==> src/rtl/byte_pair_packer.sv <==
// byte_pair_packer
//
// Packs consecutive bytes into 16-bit words and queues the words in a small
// FIFO. A frame with an odd number of bytes ends with a padded word whose
// upper byte is zero. Each frame's mod-2^WIDTH checksum is reported with a
// one-cycle pulse after its final byte is accepted.
//
// Ports:
//   clk        rising-edge clock
//   rst        asynchronous active-low reset
//   in_data    byte from upstream
//   in_valid   in_data valid
//   in_last    byte ends the frame (qualified by in_valid)
//   in_ready   byte accepted this cycle when in_valid is high (FIFO not full)
//   out_data   packed word at FIFO head (first byte in the low half)
//   out_last   head word ends a frame
//   out_pad    head word upper byte is zero padding
//   out_valid  FIFO non-empty
//   out_ready  downstream consumes head word
//   sum_data   checksum of the most recent frame (held between frames)
//   sum_valid  one-cycle pulse, sum_data freshly updated
module byte_pair_packer #(
    parameter int WIDTH     = 8,
    parameter int OUT_WIDTH = WIDTH * 2,
    parameter int DEPTH     = 4
) (
    input  logic                 clk,
    input  logic                 rst,
    input  logic [WIDTH-1:0]     in_data,
    input  logic                 in_valid,
    input  logic                 in_last,
    output logic                 in_ready,
    output logic [OUT_WIDTH-1:0] out_data,
    output logic                 out_last,
    output logic                 out_pad,
    output logic                 out_valid,
    input  logic                 out_ready,
    output logic [WIDTH-1:0]     sum_data,
    output logic                 sum_valid
);

    localparam int AW = (DEPTH > 1) ? $clog2(DEPTH) : 1;
    localparam int CW = AW + 1;

    typedef enum logic [0:0] {
        HALF_EMPTY = 1'b0,
        HALF_FULL  = 1'b1
    } state_t;

    state_t               state_r;
    state_t               state_s;
    logic [WIDTH-1:0]     hold_r;
    logic [WIDTH-1:0]     acc_r;
    logic [WIDTH-1:0]     sum_data_r;
    logic                 sum_valid_r;

    logic [OUT_WIDTH-1:0] mem_data_r [DEPTH];
    logic                 mem_last_r [DEPTH];
    logic                 mem_pad_r  [DEPTH];
    logic [AW-1:0]        wr_ptr_r;
    logic [AW-1:0]        rd_ptr_r;
    logic [CW-1:0]        count_r;

    logic                 accept_s;
    logic                 pop_s;
    logic                 push_s;
    logic [OUT_WIDTH-1:0] push_data_s;
    logic                 push_last_s;
    logic                 push_pad_s;

    // Ready depends only on registered occupancy, so a pop frees space one cycle later.
    assign in_ready  = (count_r != CW'(DEPTH));
    assign out_valid = (count_r != {CW{1'b0}});
    assign accept_s  = in_valid && in_ready;
    assign pop_s     = out_valid && out_ready;

    assign out_data  = mem_data_r[rd_ptr_r];
    assign out_last  = mem_last_r[rd_ptr_r];
    assign out_pad   = mem_pad_r[rd_ptr_r];
    assign sum_data  = sum_data_r;
    assign sum_valid = sum_valid_r;

    // Pairing state register.
    always_ff @(posedge clk or negedge rst) begin
        if (!rst) begin
            state_r <= HALF_EMPTY;
        end else begin
            state_r <= state_s;
        end
    end

    // Pairing next-state and FIFO push request.
    always_comb begin
        state_s     = state_r;
        push_s      = 1'b0;
        push_data_s = {OUT_WIDTH{1'b0}};
        push_last_s = 1'b0;
        push_pad_s  = 1'b0;
        if (accept_s) begin
            case (state_r)
                HALF_EMPTY: begin
                    if (in_last) begin
                        // Single leftover byte closes the frame as a padded word.
                        push_s      = 1'b1;
                        push_data_s = {{WIDTH{1'b0}}, in_data};
                        push_last_s = 1'b1;
                        push_pad_s  = 1'b1;
                        state_s     = HALF_EMPTY;
                    end else begin
                        state_s     = HALF_FULL;
                    end
                end
                HALF_FULL: begin
                    push_s      = 1'b1;
                    push_data_s = {in_data, hold_r};
                    push_last_s = in_last;
                    push_pad_s  = 1'b0;
                    state_s     = HALF_EMPTY;
                end
                default: begin
                    state_s = HALF_EMPTY;
                end
            endcase
        end else begin
            state_s = state_r;
        end
    end

    // Hold register captures the first byte of each pair.
    always_ff @(posedge clk or negedge rst) begin
        if (!rst) begin
            hold_r <= {WIDTH{1'b0}};
        end else if (accept_s && (state_r == HALF_EMPTY)) begin
            hold_r <= in_data;
        end else begin
            hold_r <= hold_r;
        end
    end

    // Word FIFO storage, pointers and occupancy.
    always_ff @(posedge clk or negedge rst) begin
        if (!rst) begin
            for (int i = 0; i < DEPTH; i++) begin
                mem_data_r[i] <= {OUT_WIDTH{1'b0}};
                mem_last_r[i] <= 1'b0;
                mem_pad_r[i]  <= 1'b0;
            end
            wr_ptr_r <= {AW{1'b0}};
            rd_ptr_r <= {AW{1'b0}};
            count_r  <= {CW{1'b0}};
        end else begin
            if (push_s) begin
                mem_data_r[wr_ptr_r] <= push_data_s;
                mem_last_r[wr_ptr_r] <= push_last_s;
                mem_pad_r[wr_ptr_r]  <= push_pad_s;
                wr_ptr_r             <= wr_ptr_r + AW'(1);
            end
            if (pop_s) begin
                rd_ptr_r <= rd_ptr_r + AW'(1);
            end
            case ({push_s, pop_s})
                2'b10:   count_r <= count_r + CW'(1);
                2'b01:   count_r <= count_r - CW'(1);
                default: count_r <= count_r;
            endcase
        end
    end

    // Frame checksum accumulator and end-of-frame report.
    always_ff @(posedge clk or negedge rst) begin
        if (!rst) begin
            acc_r       <= {WIDTH{1'b0}};
            sum_data_r  <= {WIDTH{1'b0}};
            sum_valid_r <= 1'b0;
        end else if (accept_s && in_last) begin
            acc_r       <= {WIDTH{1'b0}};
            sum_data_r  <= acc_r + in_data;
            sum_valid_r <= 1'b1;
        end else if (accept_s) begin
            acc_r       <= acc_r + in_data;
            sum_valid_r <= 1'b0;
        end else begin
            sum_valid_r <= 1'b0;
        end
    end

endmodule
==> config.mk <==
export PLATFORM = asap7
export DESIGN_NAME = byte_pair_packer
export DESIGN_NICKNAME = d
export VERILOG_FILES = /design/src/rtl/byte_pair_packer.sv
export SDC_FILE = /design/constraint.sdc
export NUM_CORES = 1
export LEC_CHECK = 0
export ABC_AREA = 1
export BUFFER_PORTS_ARGS = -buffer_cell BUFx2_ASAP7_75t_R
export CAP_MARGIN = 0
export CORE_MARGIN = 1.5
export CORE_UTILIZATION = 35
export CORNER = TC
export CTS_BUF_LIST = BUFx8_ASAP7_75t_R
export DETAILED_ROUTE_END_ITERATION = 16
export PLACE_DENSITY = 0.5
export SKIP_CTS_REPAIR_TIMING = 1
export SYNTH_ARGS = -nofsm -noshare
export SYNTH_HDL_FRONTEND = slang
export SYNTH_SLANG_ARGS = --single-unit
==> constraint.sdc <==
# times in ps, capacitances in fF
create_clock -name clk -period 442 [get_ports clk]
set_clock_uncertainty 20 [all_clocks]
set_input_delay 88.4 -clock clk [delete_from_list [all_inputs] [get_ports clk]]
set_output_delay 88.4 -clock clk [all_outputs]
set_load 10 [all_outputs]
==> asap7_excerpts/config.mk <==
# From asap7/config.mk (excerpt)
# The design's config.mk overrides what is set with ?=.
export DONT_USE_CELLS          = *x1p*_ASAP7* *xp*_ASAP7*
export DONT_USE_CELLS          += SDF* ICG*
export IO_PLACER_H             ?= M4
export IO_PLACER_V             ?= M5
export PLACE_DENSITY ?= 0.60
export MIN_ROUTING_LAYER       ?= M2
export MIN_CLK_ROUTING_LAYER   ?= M4
export MAX_ROUTING_LAYER       ?= M7
==> asap7_excerpts/tech.lef <==
# From asap7/lef/asap7_tech_1x_201209.lef (excerpt)
LAYER M2
  TYPE ROUTING ;
  DIRECTION HORIZONTAL ;
  WIDTH 0.018 ;
  PITCH 0.045 0.036 ;
END M2
LAYER M3
  TYPE ROUTING ;
  DIRECTION VERTICAL ;
  PITCH 0.036 ;
  WIDTH 0.018 ;
END M3
LAYER M4
  TYPE ROUTING ;
  DIRECTION HORIZONTAL ;
  PITCH 0.048 ;
  WIDTH 0.024 ;
END M4
LAYER M5
  TYPE ROUTING ;
  DIRECTION VERTICAL ;
  PITCH 0.048 ;
  WIDTH 0.024 ;
END M5
LAYER M6
  TYPE ROUTING ;
  DIRECTION HORIZONTAL ;
  PITCH 0.064 ;
  WIDTH 0.032 ;
END M6
LAYER M7
  TYPE ROUTING ;
  DIRECTION VERTICAL ;
  PITCH 0.064 ;
  WIDTH 0.032 ;
  TYPE ROUTING ;
  DIRECTION VERTICAL ;
END M7
# From asap7/lef/asap7sc7p5t_28_R_1x_220121a.lef (excerpt)
SITE asap7sc7p5t
  CLASS CORE ;
  SIZE 0.054 BY 0.270 ;
END asap7sc7p5t
==> asap7_excerpts/setRC.tcl <==
# From asap7/setRC.tcl (excerpt)
# kohm/um and fF/um, for estimates until the routed wires are extracted.
set_layer_rc -layer M2 -resistance 4.62311E-02 -capacitance 1.84542E-01
set_layer_rc -layer M3 -resistance 3.63251E-02 -capacitance 1.53955E-01
set_layer_rc -layer M4 -resistance 2.03083E-02 -capacitance 1.89434E-01
set_layer_rc -layer M5 -resistance 1.93005E-02 -capacitance 1.71593E-01
set_layer_rc -layer M6 -resistance 1.18619E-02 -capacitance 1.76146E-01
set_layer_rc -layer M7 -resistance 1.25311E-02 -capacitance 1.47030E-01
set_wire_rc -signal -resistance 3.23151E-02 -capacitance 1.73323E-01
set_wire_rc -clock -resistance 5.13971E-02 -capacitance 1.44549E-01
==> asap7_excerpts/cells.lib <==
/* Parts of the Liberty data used for synthesis and timing (excerpt, values as in the source). It
   holds, for a selection of cell families, the type with the most instances after synthesis. It
   also covers part of the worst setup path after synthesis. Some of that path's arcs have their
   delay table, in full. Where several tables fit an arc's edges, the slowest sets its delay; tables
   that set no delay on this path are left out. Units and nominal conditions, the same in each file,
   are given once. Everything else is left out. */
/* asap7/lib/NLDM/asap7sc7p5t_AO_RVT_TT_nldm_211120.lib.gz */
library (asap7sc7p5t_AO_RVT_TT_nldm_211120) {
  delay_model : table_lookup;
  capacitive_load_unit (1,ff);
  leakage_power_unit : "1pW";
  time_unit : "1ps";
  voltage_unit : "1V";
  nom_temperature : 25;
  nom_voltage : 0.7;
  operating_conditions (PVT_0P7V_25C) {
    process : 1;
    temperature : 25;
    voltage : 0.7;
  }
  lu_table_template (delay_template_7x7_x1) {
    variable_1 : input_net_transition;
    variable_2 : total_output_net_capacitance;
  }
  cell (AO21x1_ASAP7_75t_R) {
    area : 0.08748;
    leakage_power () {
      value : 121.333;
    }
    pin (Y) {
      direction : output;
      function : "(A1 * A2) + (B)";
      timing () {
        related_pin : "B";
        timing_sense : positive_unate;
        timing_type : combinational;
        when : "(!A1 * A2)";
        cell_fall (delay_template_7x7_x1) {
          index_1 ("5, 10, 20, 40, 80, 160, 320");
          index_2 ("0.72, 1.44, 2.88, 5.76, 11.52, 23.04, 46.08");
          values ( \
            "20.81, 23.8612, 29.1279, 38.7999, 57.5879, 94.9455, 169.559", \
            "22.0584, 25.1099, 30.3734, 40.0511, 58.8442, 96.2096, 170.819", \
            "24.6174, 27.6486, 32.9208, 42.6057, 61.4042, 98.7667, 173.379", \
            "28.9417, 32.0751, 37.433, 47.1668, 65.987, 103.329, 177.942", \
            "35.149, 38.4277, 43.9538, 53.8348, 72.8262, 110.203, 184.794", \
            "44.1108, 47.6239, 53.3742, 63.4855, 82.4563, 120.003, 194.66", \
            "57.3373, 61.3034, 67.5283, 77.9373, 96.9572, 134.506, 209.271" \
          );
        }
      }
    }
    pin (A1) {
      direction : input;
      capacitance : 0.556025;
    }
    pin (A2) {
      direction : input;
      capacitance : 0.57002;
    }
    pin (B) {
      direction : input;
      capacitance : 0.570737;
    }
  }
}
/* asap7/lib/NLDM/asap7sc7p5t_SEQ_RVT_TT_nldm_220123.lib */
library (asap7sc7p5t_SEQ_RVT_TT_nldm_220123) {
  lu_table_template (delay_template_7x7) {
    variable_1 : input_net_transition;
    variable_2 : total_output_net_capacitance;
  }
  cell (DFFASRHQNx1_ASAP7_75t_R) {
    area : 0.37908;
    leakage_power () {
      value : 288.555;
    }
    pin (QN) {
      direction : output;
      function : "IQN";
      timing () {
        related_pin : "CLK";
        timing_sense : non_unate;
        timing_type : rising_edge;
        cell_rise (delay_template_7x7) {
          index_1 ("5, 10, 20, 40, 80, 160, 320");
          index_2 ("0.72, 1.44, 2.88, 5.76, 11.52, 23.04, 46.08");
          values ( \
            "51.286, 56.4726, 65.0016, 79.1087, 103.387, 149.391, 240.437", \
            "53.0107, 58.1956, 66.7304, 80.8384, 105.117, 151.12, 242.151", \
            "56.3661, 61.5683, 70.0939, 84.197, 108.496, 154.343, 245.679", \
            "61.9452, 67.1315, 75.668, 89.7751, 114.05, 160.054, 251.087", \
            "69.8395, 75.034, 83.5705, 97.6775, 121.97, 167.944, 259.157", \
            "80.5917, 85.7686, 94.3048, 108.414, 132.658, 178.637, 269.669", \
            "94.6007, 99.7828, 108.309, 122.414, 146.703, 192.672, 283.54" \
          );
        }
      }
    }
    pin (CLK) {
      direction : input;
      capacitance : 0.462899;
    }
    pin (D) {
      direction : input;
      capacitance : 0.561679;
    }
    pin (RESETN) {
      direction : input;
      capacitance : 0.73979;
    }
    pin (SETN) {
      direction : input;
      capacitance : 1.07945;
    }
    ff (IQN,IQNN) {
      clear : "!SETN";
      clocked_on : "CLK";
      next_state : "!D";
      preset : "!RESETN";
    }
  }
}
/* asap7/lib/NLDM/asap7sc7p5t_SIMPLE_RVT_TT_nldm_211120.lib.gz */
library (asap7sc7p5t_SIMPLE_RVT_TT_nldm_211120) {
  cell (NAND2x1_ASAP7_75t_R) {
    area : 0.08748;
    leakage_power () {
      value : 91.2355;
    }
    pin (Y) {
      direction : output;
      function : "(!A) + (!B)";
    }
    pin (A) {
      direction : input;
      capacitance : 0.990183;
    }
    pin (B) {
      direction : input;
      capacitance : 0.990331;
    }
  }
}
* The excerpt's cells in the synthesized netlist
Instances and area:
- AO21x1 | number 121, area of all instances 10.585 um^2
- DFFASRHQNx1 | number 105, area of all instances 39.803 um^2
- NAND2x1 | number 76, area of all instances 6.648 um^2
- other types (25) | number 274, area of all instances 25.384 um^2
- all cells | number 576, area of all instances 82.421 um^2

* Cell delays on the worst setup path before layout
No wires, ideal clock.
Launch: path type reg2out, clock arrival at the launching flip-flop 0.0 ps
Arc by arc:
- DFFASRHQNx1 | pins CLK to QN, transitions rise to rise, input slew 0.0 ps, fanout 1, load capacitance 0.53 fF, arc delay 48.2 ps
- BUFx2 | pins A to Y, transitions rise to rise, input slew 17.2 ps, fanout 10, load capacitance 5.56 fF, arc delay 30.2 ps
- INVx1 | pins A to Y, transitions rise to fall, input slew 28.1 ps, fanout 10, load capacitance 5.44 fF, arc delay 29.6 ps
- BUFx2 | pins A to Y, transitions fall to fall, input slew 40.5 ps, fanout 10, load capacitance 5.67 fF, arc delay 38.7 ps
- AO21x1 | pins A1 to Y, transitions fall to fall, input slew 24.0 ps, fanout 1, load capacitance 0.57 fF, arc delay 24.9 ps
- AO21x1 | pins B to Y, transitions fall to fall, input slew 9.3 ps, fanout 1, load capacitance 0.99 fF, arc delay 23.0 ps
- NAND2x1 | pins B to Y, transitions fall to rise, input slew 11.9 ps, fanout 1, load capacitance 10.00 fF, arc delay 48.1 ps
End of the path: arrival 242.7 ps, data required time 333.6 ps, setup slack 90.9 ps

==> results.md <==
* Maximum clock path buffer count at 2
* First-pass GRT wire length at 2.65 mm
* ANT nets after route at 0
* Insertion delay of the later-clocked pin in the worst-skew pair at 56 ps
* Highest fanout seen on the critical path at 18
* Max-cap check violation count at 0
* Crit share post-route at 0.915
* Via density per instance at 6.50
* Cell count after synthesis at 576
* Slew of the pin with the lowest slew margin at 183 ps
* Final core utilization at 0.407
* Total negative slack at 0 ps
* Total DRC errors in the routed layout at 0
* Initial core utilization at 0.357
* PwrDens at 18400 nW/um^2
* Top-level port count at 42
* Critical Path RT at 334 ps
* Library cells used by synthesis at 28
* Maximum clock rate at 2.47 GHz
* Height of the die at 18.3 um
* Headroom to the max-slew limit at 0.430
* Share of final-layout standard cells stronger than drive strength 1 at 0.196
* Fin. max-slew vios at 0
* Layout Cells excl Fill at 832
* Cells after DPL at 817
* Vias in the first global route at 4986
* Sw Ratio at 0.461
* # rows at 56
* Run status: completed
* Clock-pin transition on the worst setup and hold timing paths at 20 ps
* Per-cell routed wire length at 2.04 um
* TritonCTS clock tree: done
* Overall routed net length at 1.70 mm
* Floorplan Core Area at 231 sq um
* Sequential share of the synthesized area at 0.483
* Slowest-stage cell, CP: DFFASRHQNx1
* Logic pwr share at 0.582
* Vias after detailed routing at 5411
* Cell repeated most along the worst path: AO21x1
* Leakage dissipation at 57.6 nW
* Number of clock sinks at 105
* Drt first-iter violations at 89
* Number of failing hold endpoints at the final stage at 0
* Drt first pass iters at 2
* Final layout net count at 730
* Maximum number of pins on one net before global-route repair at 53
* RSZ-0062 raised after global routing: no
* Area growth from synthesis to layout at 14.2%
* Number of storage elements in the synthesis netlist at 105
* IR drop worst, VDD at 5.82 mV
* CTS buffer count at 9
* Final setup vio count at 0
* Die Outline Area at 337 sq um
* IO buf count at 41
* Congestion Overflow GR at 0
* Arrival time reported for the critical path endpoint at 296 ps
* Proportion of power drawn by flip-flops and latches at 0.318
* Delay of the slowest cell on the worst path at 60 ps
* Nature of the critical path startpoint: flip-flop
* Chip Width at 18.3 um
* Worst min-delay path category: input port to asynchronous set/reset pin
* Area of the mapped netlist at 82.4 sq um
* Overall power consumption at 1.73 mW
* Final weighted congestion in routability-driven placement at 0.513
* Number of synthesis warnings at 1
* Mean area per synthesized cell at 0.143 sq um
* Critical path class: flip-flop to output port
* Overall global routing resource usage at 0.0611
* DP Wirelength at 1.18 mm
* Cell-internal power at 0.932 mW
* Buffer cell driving the clock tree root: BUFx8
* Switching Power at 0.796 mW
* Cell breakdown of the critical path: INVx1 -> AO21x1 -> AO21x1 -> NAND2x1 -> BUFx2
* R2R cell count at 7
* Part of the power in the clock network at 0.100
* Antenna Cells at 0
* Worst Setup End Kind: output port
* H-tree depth at 3
* Crit path time final at 405 ps
[power by group through the flow]
stage	Sequential, mW	Clock, mW	Combinational, mW
floorplan	0.543	0	0.883
global placement	0.556	0	1.01
detailed placement	0.557	0	1.01
CTS	0.550	0.177	1.02
global route	0.558	0.184	1.05
finish	0.549	0.173	1.01
[critical path: cells and delay by family (launching register included)]
family | cells | cell delay (ps)
buffers and inverters | 2 | 99
flip-flops | 1 | 60
AND/OR/NAND/NOR | 1 | 15
AO/OA/AOI/OAI | 2 | 63
[per-stage QoR]
step	setup slack (ps)	hold slack (ps)	instance area, sq um
finish	37.4	27.2	94.1
global route	24.7	30.7	94.1
CTS	33.2	35.0	94.1
detailed placement	64.9	49.9	92.1
global placement	64.1	49.8	92.1
floorplan	90.9	47.2	87.0
[area by class of cell]
class	count	area, sq um
Timing Repair Buffer	57	4.64
Clock buffer	9	1.57
Inverter	47	2.06
Multi-Input combinational cell	391	37.8
Sequential cell	105	39.8
Tap cell	112	3.27
Fill cell	1199	137
Tie cell	105	4.59
Clock inverter	6	0.437
[flip-flops by register name (all words and copies together) (netlist names)]
signal	flops
acc_r	8
count_r	3
hold_r	8
mem_data_r	64
mem_last_r	4
mem_pad_r	4
rd_ptr_r	2
state_r	1
sum_data	8
sum_valid	1
wr_ptr_r	2
[cells in the final DEF, fill, tap and decap left out, types with 8 or more instances in the layout]
cell	count
AND2x2	8
AND3x1	11
AO21x1	121
AOI21x1	9
BUFx2	40
BUFx3	13
BUFx8	9
DFFASRHQNx1	105
INVx1	48
NAND2x1	76
NOR2x1	75
OA21x2	38
OAI21x1	18
TIEHIx1	105
XOR2x2	16
[synth_stat cells]
cell	count	area, sq um
BUFx6f	4	0.583
OAI22x1	4	0.583
NAND2x2	1	0.146
XOR2x2	16	2.57
NAND2x1	76	6.65
BUFx4f	1	0.117
OAI21x1	18	2.10
AO21x1	121	10.6
AOI22x1	1	0.146
DFFASRHQNx1	105	39.8
NOR2x2	1	0.146
AO22x1	1	0.131
NOR3x1	1	0.160
AND3x1	11	0.962
NOR2x1	75	6.56
BUFx2	21	1.53
AOI21x1	9	1.05
OR2x2	1	0.0875
OR3x1	2	0.175
INVx1	47	2.06
XNOR2x2	3	0.481
AND2x2	8	0.700
NAND3x1	1	0.160
AND2x4	2	0.292
BUFx3	6	0.525
FAx1	1	0.204
OA21x2	38	3.88
TIEHIx1	1	0.0437
[path summary, 6_finish.rpt]
check | from | to | slack [ps]
min in group clk | in_valid | acc_r[7] | 37
worst max register to register | count_r[0] | acc_r[6] | 77
max in group asynchronous | rst | mem_data_r[45] | 249
worst min register to register | mem_data_r[16] | mem_data_r[16] | 50
worst min-delay path | rst | count_r[0] | 27
worst max-delay path | rd_ptr_r[0] | out_data[13] | 37
[kinds of logic after synthesis]
family / count (synthesis) / share of synthesized area
AOI/OAI and AO/OA: 192 / 0.224
buffers and inverters: 79 / 0.0584
and+or+nand+nor: 179 / 0.195
DFF: 105 / 0.483
adders and majority gates: 1 / 0.00248
xor gates and xnor gates: 19 / 0.0370
other: 1 / 0.000531
[routing by layer]
| metal | GRT usage | routed length (um) |
|---|---|---|
| M2 | 0.148 | 737 |
| M6 | 0 | 0 |
| M7 | 0 | 0 |
| M4 | 0.0131 | 97 |
| M5 | 0.0147 | 32 |
| M3 | 0.122 | 828 |
Note: power is estimated with default switching activity, not from simulation.
